## src/rtl/cpu_ctrl_pkg.sv

```systemverilog
// Shared constants for the CPU control sequencer: opcodes, control-word bit
// indices, the inactive control word, microstep values and the per-opcode
// last active step.
package cpu_ctrl_pkg;

  localparam int unsigned OP_W   = 4;
  localparam int unsigned STEP_W = 3;
  localparam int unsigned CW_W   = 16;

  typedef logic [CW_W-1:0] ctrl_word_t;

  // Opcodes; 9..D are unassigned and decode as NOP
  localparam logic [OP_W-1:0] OP_NOP = 4'h0;
  localparam logic [OP_W-1:0] OP_LDA = 4'h1;
  localparam logic [OP_W-1:0] OP_ADD = 4'h2;
  localparam logic [OP_W-1:0] OP_SUB = 4'h3;
  localparam logic [OP_W-1:0] OP_STA = 4'h4;
  localparam logic [OP_W-1:0] OP_LDI = 4'h5;
  localparam logic [OP_W-1:0] OP_JMP = 4'h6;
  localparam logic [OP_W-1:0] OP_JC  = 4'h7;
  localparam logic [OP_W-1:0] OP_JZ  = 4'h8;
  localparam logic [OP_W-1:0] OP_OUT = 4'hE;
  localparam logic [OP_W-1:0] OP_HLT = 4'hF;

  // Control-word bit positions
  localparam int unsigned CW_HLT  = 0;
  localparam int unsigned CW_MI   = 1;
  localparam int unsigned CW_RI   = 2;
  localparam int unsigned CW_RO   = 3;
  localparam int unsigned CW_II   = 4;
  localparam int unsigned CW_IO   = 5;
  localparam int unsigned CW_AI   = 6;
  localparam int unsigned CW_AO   = 7;
  localparam int unsigned CW_BI   = 8;
  localparam int unsigned CW_SU   = 9;
  localparam int unsigned CW_EO_N = 10;
  localparam int unsigned CW_FI_N = 11;
  localparam int unsigned CW_OI   = 12;
  localparam int unsigned CW_CE   = 13;
  localparam int unsigned CW_CO   = 14;
  localparam int unsigned CW_J    = 15;

  // Everything idle: active-high lines low, the two active-low lines high
  localparam ctrl_word_t CW_INACTIVE = ctrl_word_t'((1 << CW_EO_N) | (1 << CW_FI_N));

  // Microsteps
  localparam logic [STEP_W-1:0] T0 = 3'd0;
  localparam logic [STEP_W-1:0] T1 = 3'd1;
  localparam logic [STEP_W-1:0] T2 = 3'd2;
  localparam logic [STEP_W-1:0] T3 = 3'd3;
  localparam logic [STEP_W-1:0] T4 = 3'd4;

  // Final step that asserts anything for a given opcode
  function automatic logic [STEP_W-1:0] last_step(input logic [OP_W-1:0] op);
    case (op)
      OP_LDA, OP_STA:                        return T3;
      OP_ADD, OP_SUB:                        return T4;
      OP_LDI, OP_JMP, OP_JC, OP_JZ,
      OP_OUT, OP_HLT:                        return T2;
      default:                               return T1;
    endcase
  endfunction

endpackage

```

## src/rtl/cpu_control_sequencer_if.sv

```systemverilog
// Sequencer <-> datapath bundle: instruction/flag inputs, every control line
// and the debug step count.
//   master : sequencer side (drives control lines, reads OPCODE/CF/ZF)
//   slave  : datapath side
interface cpu_control_sequencer_if #(
  parameter int unsigned STEP_W = 3
);
  logic [3:0]        OPCODE;
  logic              CF;
  logic              ZF;
  logic              HLT;
  logic              MI;
  logic              RI;
  logic              RO;
  logic              II;
  logic              IO;
  logic              AI;
  logic              AO;
  logic              BI;
  logic              SU;
  logic              EO_n;
  logic              FI_n;
  logic              OI;
  logic              CE;
  logic              CO;
  logic              J;
  logic [STEP_W-1:0] STEP;

  modport master (
    input  OPCODE, CF, ZF,
    output HLT, MI, RI, RO, II, IO, AI, AO, BI, SU, EO_n, FI_n, OI, CE, CO, J, STEP
  );

  modport slave (
    output OPCODE, CF, ZF,
    input  HLT, MI, RI, RO, II, IO, AI, AO, BI, SU, EO_n, FI_n, OI, CE, CO, J, STEP
  );

endinterface

```

## src/rtl/cpu_ctrl_decode.sv

```systemverilog
// Combinational microcode decode: (opcode, step, flags, halted) -> control
// word plus a flag marking the opcode's last active step.
//   opcode, step, cf, zf, halted : decode inputs
//   cw                           : control word (bit layout from cpu_ctrl_pkg)
//   last                         : step is the opcode's last active step
module cpu_ctrl_decode
  import cpu_ctrl_pkg::*;
#(
  parameter int unsigned STEP_W = 3
) (
  input  logic [OP_W-1:0]   opcode,
  input  logic [STEP_W-1:0] step,
  input  logic              cf,
  input  logic              zf,
  input  logic              halted,
  output ctrl_word_t        cw,
  output logic              last
);

  // Microcode table
  always_comb begin
    cw = CW_INACTIVE;
    if (halted) begin
      cw[CW_HLT] = 1'b1;
    end else begin
      case (step)
        STEP_W'(T0): begin
          cw[CW_CO] = 1'b1;
          cw[CW_MI] = 1'b1;
        end
        STEP_W'(T1): begin
          cw[CW_RO] = 1'b1;
          cw[CW_II] = 1'b1;
          cw[CW_CE] = 1'b1;
        end
        STEP_W'(T2): begin
          case (opcode)
            OP_LDA, OP_ADD, OP_SUB, OP_STA: begin
              cw[CW_IO] = 1'b1;
              cw[CW_MI] = 1'b1;
            end
            OP_LDI: begin
              cw[CW_IO] = 1'b1;
              cw[CW_AI] = 1'b1;
            end
            OP_JMP: begin
              cw[CW_IO] = 1'b1;
              cw[CW_J]  = 1'b1;
            end
            // Conditional jumps: a not-taken branch is an empty step
            OP_JC: begin
              cw[CW_IO] = cf;
              cw[CW_J]  = cf;
            end
            OP_JZ: begin
              cw[CW_IO] = zf;
              cw[CW_J]  = zf;
            end
            OP_OUT: begin
              cw[CW_AO] = 1'b1;
              cw[CW_OI] = 1'b1;
            end
            OP_HLT: cw[CW_HLT] = 1'b1;
            default: ;
          endcase
        end
        STEP_W'(T3): begin
          case (opcode)
            OP_LDA: begin
              cw[CW_RO] = 1'b1;
              cw[CW_AI] = 1'b1;
            end
            OP_ADD, OP_SUB: begin
              cw[CW_RO] = 1'b1;
              cw[CW_BI] = 1'b1;
            end
            OP_STA: begin
              cw[CW_AO] = 1'b1;
              cw[CW_RI] = 1'b1;
            end
            default: ;
          endcase
        end
        STEP_W'(T4): begin
          // SU held for the whole step so sum and latched flags agree
          if (opcode == OP_ADD || opcode == OP_SUB) begin
            cw[CW_EO_N] = 1'b0;
            cw[CW_FI_N] = 1'b0;
            cw[CW_AI]   = 1'b1;
            cw[CW_SU]   = (opcode == OP_SUB);
          end
        end
        default: ;
      endcase
    end
  end

  assign last = (step == STEP_W'(last_step(opcode)));

endmodule

```

## src/rtl/cpu_control_sequencer.sv

```systemverilog
// Microstep sequencer for the 8-bit CPU: step counter, halt latch, reset
// gating and unpacking of the decoded control word onto the datapath bus.
//   CLK   : rising-edge clock
//   CLR_n : asynchronous active-low reset; forces all control lines inactive
//   bus   : OPCODE/CF/ZF in, all control lines and STEP out
module cpu_control_sequencer
  import cpu_ctrl_pkg::*;
#(
  parameter int unsigned STEP_W    = 3,
  parameter bit          EARLY_END = 1'b1
) (
  input  logic                   CLK,
  input  logic                   CLR_n,
  cpu_control_sequencer_if.master bus
);

  logic [STEP_W-1:0] step_q;
  logic [STEP_W-1:0] step_nxt;
  logic              halted_q;
  logic              halted_nxt;
  ctrl_word_t        cw_dec;
  ctrl_word_t        cw;
  logic              last;

  cpu_ctrl_decode #(.STEP_W(STEP_W)) u_decode (
    .opcode (bus.OPCODE),
    .step   (step_q),
    .cf     (bus.CF),
    .zf     (bus.ZF),
    .halted (halted_q),
    .cw     (cw_dec),
    .last   (last)
  );

  // State register
  always_ff @(posedge CLK or negedge CLR_n) begin
    if (!CLR_n) begin
      step_q   <= '0;
      halted_q <= 1'b0;
    end else begin
      step_q   <= step_nxt;
      halted_q <= halted_nxt;
    end
  end

  // Next step: HLT freezes at T2, otherwise wrap early or after T4
  always_comb begin
    step_nxt   = step_q;
    halted_nxt = halted_q;
    if (!halted_q) begin
      if (step_q == STEP_W'(T2) && bus.OPCODE == OP_HLT) begin
        halted_nxt = 1'b1;
      end else if ((EARLY_END && last) || step_q == STEP_W'(T4)) begin
        step_nxt = '0;
      end else begin
        step_nxt = step_q + STEP_W'(1);
      end
    end
  end

  // Outputs: decoded word, forced idle while reset is held
  always_comb begin
    cw = CW_INACTIVE;
    if (CLR_n) begin
      cw = cw_dec;
    end
    bus.HLT  = cw[CW_HLT];
    bus.MI   = cw[CW_MI];
    bus.RI   = cw[CW_RI];
    bus.RO   = cw[CW_RO];
    bus.II   = cw[CW_II];
    bus.IO   = cw[CW_IO];
    bus.AI   = cw[CW_AI];
    bus.AO   = cw[CW_AO];
    bus.BI   = cw[CW_BI];
    bus.SU   = cw[CW_SU];
    bus.EO_n = cw[CW_EO_N];
    bus.FI_n = cw[CW_FI_N];
    bus.OI   = cw[CW_OI];
    bus.CE   = cw[CW_CE];
    bus.CO   = cw[CW_CO];
    bus.J    = cw[CW_J];
    bus.STEP = step_q;
  end

endmodule

```

## src/flat_wrapper.sv

```systemverilog
// flat-port wrapper written by rule: the top's interface ports become plain ports
module cpu_control_sequencer_flat import cpu_ctrl_pkg::*;
#(
  parameter int unsigned STEP_W    = 3,
  parameter bit          EARLY_END = 1'b1
)
  (CLK, CLR_n, bus_OPCODE, bus_CF, bus_ZF, bus_HLT, bus_MI, bus_RI, bus_RO, bus_II, bus_IO, bus_AI, bus_AO, bus_BI, bus_SU, bus_EO_n, bus_FI_n, bus_OI, bus_CE, bus_CO, bus_J, bus_STEP);
  cpu_control_sequencer_if #(.STEP_W(STEP_W)) bus_i ();
  input  logic CLK;
  input  logic CLR_n;
  input wire logic [$bits(bus_i.OPCODE)-1:0] bus_OPCODE;
  input wire logic [$bits(bus_i.CF)-1:0] bus_CF;
  input wire logic [$bits(bus_i.ZF)-1:0] bus_ZF;
  output wire logic [$bits(bus_i.HLT)-1:0] bus_HLT;
  output wire logic [$bits(bus_i.MI)-1:0] bus_MI;
  output wire logic [$bits(bus_i.RI)-1:0] bus_RI;
  output wire logic [$bits(bus_i.RO)-1:0] bus_RO;
  output wire logic [$bits(bus_i.II)-1:0] bus_II;
  output wire logic [$bits(bus_i.IO)-1:0] bus_IO;
  output wire logic [$bits(bus_i.AI)-1:0] bus_AI;
  output wire logic [$bits(bus_i.AO)-1:0] bus_AO;
  output wire logic [$bits(bus_i.BI)-1:0] bus_BI;
  output wire logic [$bits(bus_i.SU)-1:0] bus_SU;
  output wire logic [$bits(bus_i.EO_n)-1:0] bus_EO_n;
  output wire logic [$bits(bus_i.FI_n)-1:0] bus_FI_n;
  output wire logic [$bits(bus_i.OI)-1:0] bus_OI;
  output wire logic [$bits(bus_i.CE)-1:0] bus_CE;
  output wire logic [$bits(bus_i.CO)-1:0] bus_CO;
  output wire logic [$bits(bus_i.J)-1:0] bus_J;
  output wire logic [$bits(bus_i.STEP)-1:0] bus_STEP;
  assign bus_i.OPCODE = bus_OPCODE;
  assign bus_i.CF = bus_CF;
  assign bus_i.ZF = bus_ZF;
  assign bus_HLT = bus_i.HLT;
  assign bus_MI = bus_i.MI;
  assign bus_RI = bus_i.RI;
  assign bus_RO = bus_i.RO;
  assign bus_II = bus_i.II;
  assign bus_IO = bus_i.IO;
  assign bus_AI = bus_i.AI;
  assign bus_AO = bus_i.AO;
  assign bus_BI = bus_i.BI;
  assign bus_SU = bus_i.SU;
  assign bus_EO_n = bus_i.EO_n;
  assign bus_FI_n = bus_i.FI_n;
  assign bus_OI = bus_i.OI;
  assign bus_CE = bus_i.CE;
  assign bus_CO = bus_i.CO;
  assign bus_J = bus_i.J;
  assign bus_STEP = bus_i.STEP;
  cpu_control_sequencer #(.STEP_W(STEP_W), .EARLY_END(EARLY_END)) u_core (.CLK(CLK), .CLR_n(CLR_n), .bus(bus_i));
endmodule
```

## config.mk

```make
export PLATFORM = ihp-sg13g2
export DESIGN_NAME = cpu_control_sequencer_flat
export DESIGN_NICKNAME = d
export VERILOG_FILES = /design/src/rtl/cpu_ctrl_pkg.sv /design/src/rtl/cpu_control_sequencer_if.sv /design/src/rtl/cpu_ctrl_decode.sv /design/src/rtl/cpu_control_sequencer.sv /design/src/flat_wrapper.sv
export SDC_FILE = /design/constraint.sdc
export NUM_CORES = 1
export LEC_CHECK = 0
export BUFFER_PORTS_ARGS = -buffer_cell sg13g2_buf_4
export CORE_AREA = 22 22 85 88
export CTS_BUF_LIST = sg13g2_buf_16
export CTS_CLUSTER_DIAMETER = 100
export DETAILED_ROUTE_END_ITERATION = 12
export DIE_AREA = 0 0 107 110
export PLACE_DENSITY = 0.5
export SYNTH_ARGS = -nofsm -noshare
export SYNTH_HDL_FRONTEND = slang
export SYNTH_SLANG_ARGS = --single-unit
```

## constraint.sdc

```tcl
create_clock -name CLK -period 2.6 [get_ports CLK]
set_clock_uncertainty 0.05 [all_clocks]
set_input_delay 0.52 -clock CLK [delete_from_list [all_inputs] [get_ports CLK]]
set_output_delay 0.52 -clock CLK [all_outputs]
set_load 0.05 [all_outputs]
```

# Yosys cells after proc, flatten, opt, wreduce, memory -nomap -nowiden
# Memory sizes are Yosys's and may differ from the RTL's.
# Index checks and enable logic that the tools add are counted.
[op_classes]
add_sub_neg = 1
eq_ne = 15
muxes = 31
bitwise = 2
n_reduce_logical = 9
[op_table]
columns = ["cell", "count"]
rows = [
  ["two-way mux 1 bit", 20],
  ["equality test 4 x 3 -> 1 bit (second input constant)", 4],
  ["two-way mux 16 bit", 1],
  ["two-way mux 15 bit", 1],
  ["equality test 4 bit (second input constant)", 3],
  ["two-way mux 3 bit", 3],
  ["case mux 1 bit (3 select lines)", 3],
  ["equality test 4 x 2 -> 1 bit (second input constant)", 2],
  ["equality test 3 x 2 -> 1 bit (second input constant)", 2],
  ["case mux 1 bit (2 select lines)", 3],
  ["OR reduction 6 bit", 1],
  ["equality test 4 x 1 -> 1 bit (second input constant)", 1],
  ["OR reduction 4 bit", 1],
  ["adder 3 x 1 -> 3 bit (second input constant)", 1],
  ["equality test 3 x 1 -> 1 bit (second input constant)", 1],
  ["equality test 3 bit", 1],
  ["equality test 3 bit (second input constant)", 1],
  ["logical NOT 3 bit", 1],
  ["OR reduction 3 bit", 1],
  ["logical OR 1 bit", 2],
  ["inverter 1 bit", 2],
  ["AND reduction 2 bit", 1],
  ["OR reduction 2 bit", 1],
  ["logical AND 1 bit", 1],
]
[totals]
regBits = 4
mem_bits_ro = 48
word_cells = 61
memories = 1
[memory_table]
columns = ["memory", "words", "word_bits", "read_ports", "rd_ports_with_merged_regs", "write_ports", "line_no", "text"]
rows = [
  ["(no name shown)", 16, 3, 1, 0, 0, "cpu_ctrl_pkg.sv:55", "case (op)"],
]

# Logic depth before layout (Yosys ltp)
# Gate-level depths: netlist (run 1).
[logic_depth]
word_depth = 6
depth_mapped = 7

# Hierarchy
# A second synthesis (run 1) with hierarchy kept.
[unflattened]
cells_unflattened = 112
hier_area_um2 = 1195.7
[modules_own_cells]
columns = ["module", "n_inst", "cells_each", "area_each_um2"]
rows = [
  ["cpu_ctrl_decode", 1, 68, 638.7],
  ["cpu_control_sequencer", 1, 44, 557.0],
]

# Worst setup path after synthesis (run 1)
# OpenSTA, ideal clock, no wires.
[synth_timing]
path_type = "input to output"
from = "input port CLR_n"
to = "output port bus_AO"
arrival_ns = 1.634
required_ns = 2.030
slack_ns = 0.396
stages = 4
cell_sequence = "nand2b_1 or3_1 nor3_1 or2_1"
[synth_between]
elab_chain_len = 1
[synth_lines]
columns = ["element", "line_no", "text"]
rows = [
  ["start, declared", "flat_wrapper.sv:10", "input logic CLR_n;"],
  ["two-way mux 16 bit", "cpu_control_sequencer.sv:64", "if (CLR_n) begin"],
  ["end, declared", "flat_wrapper.sv:21", "output wire logic [$bits(bus_i.AO)-1:0] bus_AO;"],
]
# No other way between the ends.

# Worst setup path after layout (run 1)
# Ends and elaborated chain as after synthesis.

==> results of run 1 <==
[layout make-up]
type / count / area (um^2) / share of cell area [%]
Clock buffer: 3 / 136 / 8.89
Timing Repair Buffer: 31 / 414 / 27.0
Sequential cell: 4 / 196 / 12.8
Inverter: 4 / 29.0 / 1.90
Multi-Input combinational cell: 76 / 757 / 49.4
[kinds of logic (layout without fill, tap and decap cells)]
logic type / after synthesis / count (layout) / synth area share, %
AOI/OAI and AO/OA: 18 / 18 / 17.3
muxes: 1 / 1 / 1.63
and+or+nand+nor: 54 / 54 / 45.2
DFF: 4 / 4 / 17.6
buffers and inverters: 12 / 38 / 14.4
xor gates and xnor gates: 3 / 3 / 3.92
[power by group through the flow]
stage	Sequential, mW	Combinational, mW	Clock [mW]
after global placement	0.150	0.295	0
after global routing	0.152	0.313	0.202
after CTS	0.149	0.294	0.199
after detailed placement	0.150	0.293	0
after floorplan	0.167	0.205	0
final	0.148	0.290	0.198
[critical path: cells and delay by family]
kind	cells	cell delay, ns
buffers and inverters	2	0.20
and+or+nand+nor	5	0.59
[stage by stage]
stage / area (um^2) / power, mW / util (%)
2_1_floorplan: 1110 / 0.372 / -
3_3_place_gp: 1400 / 0.445 / 34.5
3_5_place_dp: 1400 / 0.442 / 34.5
4_1_cts: 1530 / 0.642 / 37.9
5_1_grt: 1530 / 0.667 / 37.9
6_report: 1530 / 0.636 / 37.9
[flip-flops by register name, indices dropped and copies added, names as in the netlist]
| name | count |
|---|---|
| u_core.halted_q | 1 |
| u_core.bus.STEP | 3 |
[worst paths after layout]
check	startpoint	to	depth (start not counted)
setup / recovery	CLR_n	bus_AO	7
hold / removal	u_core.bus.STEP[1]	u_core.bus.STEP[1]	2
setup reg to reg	u_core.bus.STEP[1]	u_core.bus.STEP[0]	6
hold reg to reg	u_core.bus.STEP[1]	u_core.bus.STEP[1]	2
max in group asynchronous	CLR_n	u_core.bus.STEP[2]	1
min in group asynchronous	CLR_n	u_core.bus.STEP[1]	1
[layer usage]
metal | up-vias | GRT usage (%) | wire length [um]
Metal2 | 327 | 7.64 | 1330
Metal5 | - | 0 | 0
Metal1 | 368 | - | -
Metal4 | 0 | 0 | 28
Metal3 | 2 | 5.67 | 1430
[layout by cell type, fill, tap and decap left out, types with 2 or more instances in the layout]
| master | synthesis | routed |
|---|---|---|
| buf_1 | 3 | 5 |
| o21ai_1 | 7 | 7 |
| buf_16 | 0 | 3 |
| nor2b_1 | 5 | 5 |
| a21o_1 | 2 | 2 |
| a221oi_1 | 2 | 2 |
| nand3_1 | 4 | 4 |
| nor2_2 | 4 | 4 |
| or3_1 | 2 | 2 |
| and4_1 | 2 | 2 |
| dfrbpq_1 | 4 | 4 |
| buf_4 | 1 | 26 |
| nor2_1 | 9 | 9 |
| xnor2_1 | 3 | 3 |
| a21oi_1 | 3 | 3 |
| and2_1 | 4 | 4 |
| or2_1 | 3 | 3 |
| nor3_1 | 4 | 4 |
| a22oi_1 | 3 | 3 |
| nand2_1 | 4 | 4 |
| inv_1 | 2 | 2 |
| nand2b_1 | 9 | 9 |
==> metrics.csv, run 1 <==
metric,value,unit
worst-path fanout max,6,
antenna diode count,0,
Rows,17,
H-tree level count,1,
Yosys warning count,1,
minimum clock period,1.89,ns
Logic pwr share,45.6,%
port buffer count,26,
area of the mapped netlist,0.00111,mm^2
largest net degree at the start of global routing,9,
Post CTS Setup Buffer Count,0,
GRT Total Usage,3.28,%
Hold Buf Count CTS,0,
vias in the first global route,709,
final std cells w/o fill,118,
Yosys reg bits,4,
outcome,completed,
pins over their fanout limit,0,
RSZ-0062 raised after global routing,no,
Num CTS Buffers,3,
leakage power,168,nW
pwr/cell area,416,mW/mm^2
P&R area growth vs syn,37.7,%
wire per inst,23.6,um
"most used cell, CP",buf_4,
Setup TNS Final,0,ns
IO Count,27,
post-synthesis average cell area,12.1,um^2
Worst EP required,2.03,ns
number of DRC markers in iteration 0,17,
slowest cell delay on critical path,0.17,ns
Post-Synthesis Cells,92,
total grt overflow,0,
fin nets,128,
post-DP HPWL,2340,um
f_max,528,MHz
Int Pwr,0.408,mW
CORE AREA,0.00404,mm^2
Final WS setup,0.707,ns
routability cong.,0.518,
Final Hold Fails,0,
Worst-Skew Late Latency,0.11,ns
Clock Tree Buf Depth,2,
DRT Pass-1 Iters,4,
Final period util,72.8,%
Peak VDD IR,1.45,mV
max-slew violation count,0,
Clock Power Share,31.0,%
DIE WIDTH,107,um
initial antenna violation count,0,
Die Ht,110,um
flop-to-flop setup slack,1.43,ns
first-pass GRT wire length,4250,um
critical path class,in2out,
CTS tree,built,
measured slew at the worst slew-check pin,0.189,ns
Tap Cells,0,
post-route antenna net violation count,0,
die area,0.0118,mm^2
Synth Flop Type,dfrbpq_1,
share of layout cells above drive strength 1,31.4,%
sw frac,35.9,%
Via-to-Cell Ratio,5.91,
Synth area leader,dfrbpq_1,
top cells by area in the synthesized netlist,"dfrbpq_1 (18%), buf_8 (8.5%), nand2b_1 (7.3%), nor2_1 (5.9%), o21ai_1 (5.7%)",
sequential power share,23.3,%
"CTS clk-pin slew, worst paths",0.02,ns
HP Class,reg2reg,
initial core utilization,27.5,%
critical path endpoint category,primary output,
critical path arrival,1.32,ns
placed cell count,115,
Startpoint Class,input pin,
max-cap violation count,0,
P_sw,0.229,mW
clock sink count,4,
routed vias,697,
CTS resizes,0,
Post-route DRC,0,
synth unique cells,30,
post-placement worst setup slack,0.720,ns
cells along the critical path,"buf_4, nand2b_1, nor2_2, and2_1, and4_1, or2_1, buf_4",
post-synth top area share,17.6,%
slew margin rel.,92.5,%
CP max stage cell,and4_1,
Mapped Nets,100,
synth cell count leaders,"nand2b_1 (9), nor2_1 (9), o21ai_1 (7), nor2b_1 (5)",
routed wire length,2790,um
count of final setup violators,0,
"Seq/Total Area, Yosys",17.6,%
clock root buffer master,buf_16,
Hold Slack,0.336,ns
Fillers,270,
(Power assumes the default switching activity.)
==> inputs of run 2 (changes only) <==
--- a/config.mk
+++ b/config.mk
@@ -5,13 +5,14 @@
 export SDC_FILE = /design/constraint.sdc
 export NUM_CORES = 1
 export LEC_CHECK = 0
+export ABC_AREA = 1
 export BUFFER_PORTS_ARGS = -buffer_cell sg13g2_buf_4
 export CORE_AREA = 22 22 85 88
 export CTS_BUF_LIST = sg13g2_buf_16
 export CTS_CLUSTER_DIAMETER = 100
 export DETAILED_ROUTE_END_ITERATION = 12
 export DIE_AREA = 0 0 107 110
-export PLACE_DENSITY = 0.5
+export PLACE_DENSITY = 0.47
 export SYNTH_ARGS = -nofsm -noshare
 export SYNTH_HDL_FRONTEND = slang
 export SYNTH_SLANG_ARGS = --single-unit
==> constraint.sdc (replaced) <==
create_clock -name CLK -period 1.8 [get_ports CLK]
set_clock_uncertainty 0.05 [all_clocks]
set_input_delay 0.36 -clock CLK [delete_from_list [all_inputs] [get_ports CLK]]
set_output_delay 0.36 -clock CLK [all_outputs]
set_load 0.05 [all_outputs]
==> run 2 against run 1 <==
Against the previous run:
- worst setup slack worse by 0.47 ns
- non-clock buffer count down 4
- count of clock-buffer cells in the layout unchanged
- largest cell class unchanged
- die area unchanged
- clock power up 48%
- via count down 3.2%
- register-to-register slack worse by 0.65 ns
- sequential share of layout area up 0.15 points
- area after synthesis down 13%
- cell count up 6.8%
- worst hold slack worse by 0.013 ns
- sequential power up 51%
==> metrics.csv, run 2 <==
metric,value,unit
reg-to-reg endpoint,u_core.bus.STEP[0],
DRT Pass-1 Iters,4,
clock sink count,4,
routed vias,675,
most frequent cells in the layout,"buf_4 (26), nand2_1 (24), inv_1 (12)",
"count leader, synth",nand2_1,
CTS resizes,0,
Clock Tree Buf Depth,2,
initial core utilization,24.1,%
Yosys reg bits,4,
top cells by area in the synthesized netlist,"dfrbpq_1 (20%), nand2_1 (19%), nor2_1 (9.7%), nand3_1 (8.4%), inv_1 (6.2%)",
Worst EP required,1.39,ns
port buffer count,26,
worst-path fanout max,6,
largest net degree at the start of global routing,9,
measured slew at the worst slew-check pin,0.274,ns
die area,0.0118,mm^2
Hold EP,u_core.bus.STEP[1],
fin nets,135,
Hold Buf Count CTS,0,
Synth Flop Type,dfrbpq_1,
Via-to-Cell Ratio,5.36,
GRT Total Usage,3.62,%
CTS tree,built,
hold depth,2,
Final Hold Fails,0,
max-cap violation count,0,
count of final setup violators,0,
HP Class,reg2reg,
share of layout cells above drive strength 1,34.9,%
design area,0.00153,mm^2
vias in the first global route,697,
first-pass GRT wire length,4410,um
IO Count,27,
critical path class,in2out,
post-synth top area share,20.1,%
Post-Synthesis Cells,97,
synth unique cells,22,
synth cell count leaders,"nand2_1 (25), nor2_1 (13), inv_1 (11), nand3_1 (9), o21ai_1 (5)",
f_max,641,MHz
Mapped Nets,105,
clock root buffer master,buf_16,
critical path endpoint category,primary output,
worst r2r src,u_core.bus.STEP[1],
antenna diode count,0,
Final Power,0.919,mW
DIE WIDTH,107,um
"most common cell after layout, fill and taps aside",buf_4,
CORE AREA,0.00404,mm^2
hold path startpoint,u_core.bus.STEP[1],
max reg flops,3,
max-slew violation count,0,
post-DP HPWL,2400,um
"Seq/Total Area, Yosys",20.1,%
slew margin rel.,89.1,%
Placed Area,0.00139,mm^2
P&R area growth vs syn,57.1,%
Setup TNS Final,0,ns
wire per inst,22.0,um
pwr/cell area,601,mW/mm^2
leakage power,166,nW
RSZ-0062 raised after global routing,no,
pins over their fanout limit,0,
area of the mapped netlist,973,um^2
critical path arrival,1.15,ns
post-synthesis average cell area,10.0,um^2
"CTS clk-pin slew, worst paths",0.02,ns
outcome,completed,
crit path launch,bus_OPCODE[2],
Startpoint Class,input pin,
Yosys warning count,1,
number of DRC markers in iteration 0,23,
final core area utilization,37.8,%
Tap Cells,0,
Rows,17,
Worst-Skew Late Latency,0.12,ns
flop-to-flop setup slack,0.78,ns
Post CTS Setup Buffer Count,0,
H-tree level count,1,
post-route antenna net violation count,0,
Synth area leader,dfrbpq_1,
routability cong.,0.479,
Final period util,86.7,%
Num CTS Buffers,3,
initial antenna violation count,0,
Die Ht,110,um
minimum clock period,1.56,ns
total grt overflow,0,
Post-route DRC,0,
Peak VDD IR,17.9,mV
Register-to-Register Path Depth,7,
routed wire length,2770,um
==> run 2: cell count changes after synthesis, moves of 3 or more <==
cell and change:
nand2b_1 -8, inv_1 +9, a22oi_1 -3, nor2b_1 -3, buf_8 -4, and2_1 -4
nand2_1 +21, nand3_1 +5, nor2_1 +4
==> run 2: worst max-delay path by stage <==
stage,slack (ns),end,cells past startpoint
5_1_grt,0.10,bus_AO,8
3_5_place_dp,0.22,bus_SU,7
4_1_cts,0.21,bus_SU,7
2_1_floorplan,-0.09,bus_SU,5
6_report,0.24,bus_SU,7
3_3_place_gp,0.25,bus_AO,9
==> run 2: logic make-up (layout without fill, tap and decap cells) <==
group	count (synthesis)	in the layout	share of synthesized area [%]
buffers and inverters	17	46	11.4
AOI/OAI and AO/OA	10	10	10.3
and+or+nand+nor	64	64	55.2
DFF	4	4	20.1
xor gates and xnor gates	2	2	2.99
==> run 2: critical path, cell delays in order <==
cell	delay [ns]
buf_4	0.09
inv_16	0.03
nand3_1	0.13
inv_1	0.05
nand4_1	0.24
nor2_2	0.10
buf_4	0.14
==> run 2: through the flow <==
stage / hold WS [ns] / setup WS (ns) / cells
2_1_floorplan: 0.285 / -0.0883 / 97
3_3_place_gp: 0.326 / 0.252 / 122
3_5_place_dp: 0.325 / 0.215 / 122
4_1_cts: 0.329 / 0.211 / 126
5_1_grt: 0.357 / 0.102 / 126
6_report: 0.323 / 0.239 / 126
==> run 2: cell type report <==
| class | count | area, um^2 |
|---|---|---|
| Clock buffer | 3 | 136 |
| Clock inverter | 1 | 5.44 |
| Fill cell | 282 | 2510 |
| Inverter | 15 | 127 |
| Multi-Input combinational cell | 76 | 677 |
| Sequential cell | 4 | 198 |
| Timing Repair Buffer | 27 | 385 |
==> run 2: metal layers <==
layer   wire (um)  part of all wire (%)  track usage, %
Metal2       1440                    52            9.40
Metal3       1330                    48            5.51
Metal4          0                     0               0
Metal5          0                     0               0
==> run 2: where the power goes <==
group / total, mW / internal (mW) / switching [mW]
sequential: 0.224 / 0.185 / 0.0388
combinational: 0.401 / 0.143 / 0.258
clock: 0.294 / 0.243 / 0.0505
==> inputs of run 3 (changes only) <==
--- a/config.mk
+++ b/config.mk
@@ -12,7 +12,8 @@
 export CTS_CLUSTER_DIAMETER = 100
 export DETAILED_ROUTE_END_ITERATION = 12
 export DIE_AREA = 0 0 107 110
-export PLACE_DENSITY = 0.47
+export PLACE_DENSITY = 0.55
 export SYNTH_ARGS = -nofsm -noshare
 export SYNTH_HDL_FRONTEND = slang
+export SYNTH_HIERARCHICAL = 1
 export SYNTH_SLANG_ARGS = --single-unit
==> run 3 against run 2 <==
Against the previous run:
- count of clock-buffer cells in the layout did not move
- combinational power fell by 88%
- non-clock buffer count rose by 4
- worst setup slack improved by 0.017 ns
- worst hold slack improved by 0.021 ns
- total power fell by 51%
- wire length rose by 7.4%
- first-iteration DRC count did not move
- sequential share of layout area fell by 2.2 points
- synthesized cell count rose by 42%
- clock power fell by 2%
- highest routed layer is now Metal4
==> metrics.csv, run 3 <==
metric,value,unit
fin nets,179,
top cells by area in the synthesized netlist,"nand2_1 (27%), dfrbpq_1 (15%), inv_1 (10%), nor2_1 (6.2%), nand2_2 (5.9%)",
Fillers,273,
outcome,completed,
leakage power,149,nW
pwr/cell area,249,mW/mm^2
"most used cell, CP",nand2_1,
Hold Slack,0.344,ns
number of DRC markers in iteration 0,23,
die area,0.0118,mm^2
count of final setup violators,0,
critical path arrival,1.13,ns
minimum clock period,1.54,ns
DIE WIDTH,107,um
routed wire length,2980,um
RSZ-0062 raised after global routing,no,
vias in the first global route,879,
CTS tree,built,
initial antenna violation count,0,
Worst-Skew Late Latency,0.12,ns
f_max,648,MHz
DRT Pass-1 Iters,4,
cells along the critical path,"inv_4, nor3_2, nand2_2, inv_2, nand2_2, nand2_1, nand2b_1, nand2_1, nand2_1, inv_1, buf_4",
total grt overflow,0,
CTS resizes,0,
antenna diode count,0,
Startpoint Class,flop,
Worst EP required,1.39,ns
Final period util,85.8,%
post-route antenna net violation count,0,
max-cap violation count,0,
share of layout cells above drive strength 1,31.4,%
"count leader, synth",nand2_1,
post-synthesis average cell area,9.37,um^2
measured slew at the worst slew-check pin,0.288,ns
Post-Synthesis Cells,138,
first-pass GRT wire length,5040,um
Mapped Nets,146,
Final Power,0.453,mW
Via-to-Cell Ratio,4.85,
max-slew violation count,0,
Synth area leader,nand2_1,
Die Ht,110,um
clock sink count,4,
CP max stage cell,dfrbpq_1,
Clock Tree Buf Depth,2,
Post-route DRC,0,
synth unique cells,23,
IO Count,27,
pins over their fanout limit,0,
max reg flops,3,
most frequent cells in the layout,"nand2_1 (49), buf_4 (26), inv_1 (24)",
Synth Flop Type,dfrbpq_1,
HP Class,reg2reg,
Yosys warning count,5,
port buffer count,26,
slew margin rel.,88.5,%
wire per inst,17.6,um
register area,196,um^2
Final WS setup,0.256,ns
Hold Buf Count CTS,0,
H-tree level count,1,
Final Hold Fails,0,
final core area utilization,45.0,%
post-DP HPWL,2620,um
post-placement worst setup slack,0.249,ns
Peak VDD IR,2.78,mV
synth cell count leaders,"nand2_1 (49), inv_1 (24), nor2_1 (11), nand2_2 (7), nand3_1 (6)",
Rows,17,
multi-input logic area,878,um^2
critical path endpoint category,primary output,
CORE AREA,0.00404,mm^2
Post CTS Setup Buffer Count,0,
"Seq/Total Area, Yosys",15.1,%
P&R area growth vs syn,40.7,%
area of the mapped netlist,0.00129,mm^2
slowest cell delay on critical path,0.29,ns
worst-path fanout max,8,
"CTS clk-pin slew, worst paths",0.02,ns
Yosys reg bits,4,
routed vias,820,
clock root buffer master,buf_16,
initial core utilization,32.0,%
GRT Total Usage,3.86,%
post-synth top area share,27.5,%
"most common cell after layout, fill and taps aside",nand2_1,
routability cong.,0.503,
Setup TNS Final,0,ns
Tap Cells,0,
largest net degree at the start of global routing,9,
critical path class,reg2out,
Num CTS Buffers,3,
run 3: changes by cell type after synthesis, moves of 3 or more:
cell	before	now
nand3_1	9	6
nand4_1	3	0
nor3_1	3	0
nand2_1	25	49
nand2b_1	1	5
inv_1	11	24
nand2_2	2	7
run 3: through the flow:
stage | instance area (um^2) | cells
global route | 1820 | 169
finish | 1820 | 169
detailed placement | 1680 | 166
CTS | 1820 | 169
global placement | 1680 | 166
floorplan | 1290 | 138
run 3: path summary, 6_finish.rpt:
| check | endpoint | slack [ns] | depth (start not counted) | startpoint |
|---|---|---|---|---|
| max in group asynchronous | u_core/halted_q | 1.15 | 2 | CLR_n |
| min in group asynchronous | u_core/bus.STEP[2] | 0.53 | 2 | CLR_n |
| hold / removal | u_core/halted_q | 0.34 | 2 | u_core/halted_q |
| setup / recovery | bus_AI | 0.26 | 11 | u_core/bus.STEP[1] |
| setup reg to reg | u_core/bus.STEP[1] | 0.77 | 10 | u_core/bus.STEP[1] |
| hold reg to reg | u_core/halted_q | 0.34 | 2 | u_core/halted_q |
run 3: cell families (layout without fill, tap and decap cells):
logic type	Yosys count	in the layout	share of synthesized area, %
xor+xnor	2	2	2.24
simple gates	92	92	61.2
flops	4	4	15.1
compound gates	6	6	4.49
buf+inv	34	65	17.0
run 3: report_power, final:
part	internal (mW)	total (mW)	switching (mW)
combinational	0.0204	0.0490	0.0286
sequential	0.117	0.117	0
clock	0.241	0.287	0.0452
total	0.379	0.453	0.0738
run 3: critical path, delay by kind of cell, from the launching register on:
family	cells	cell delay [ns]
buffers and inverters	4	0.28
and+or+nand+nor	7	0.43
DFF	1	0.29
run 3: final cells by class:
cell class	instances	share of cell area [%]
multi-input cells	100	48.3
repair buffers	31	22.7
flip-flops and latches	4	10.8
inverters	31	10.8
clock buffers	3	7.48
run 3: metal layers:
metal   wire length, um  vias to the layer above  part of all wire, %  track usage [%]
Metal5                0                        -                    0                0
Metal3             1280                        6                   43             5.89
Metal4               43                        0                  1.4                0
Metal2             1650                      343                   55             10.0
Metal1                -                      471                    -                -
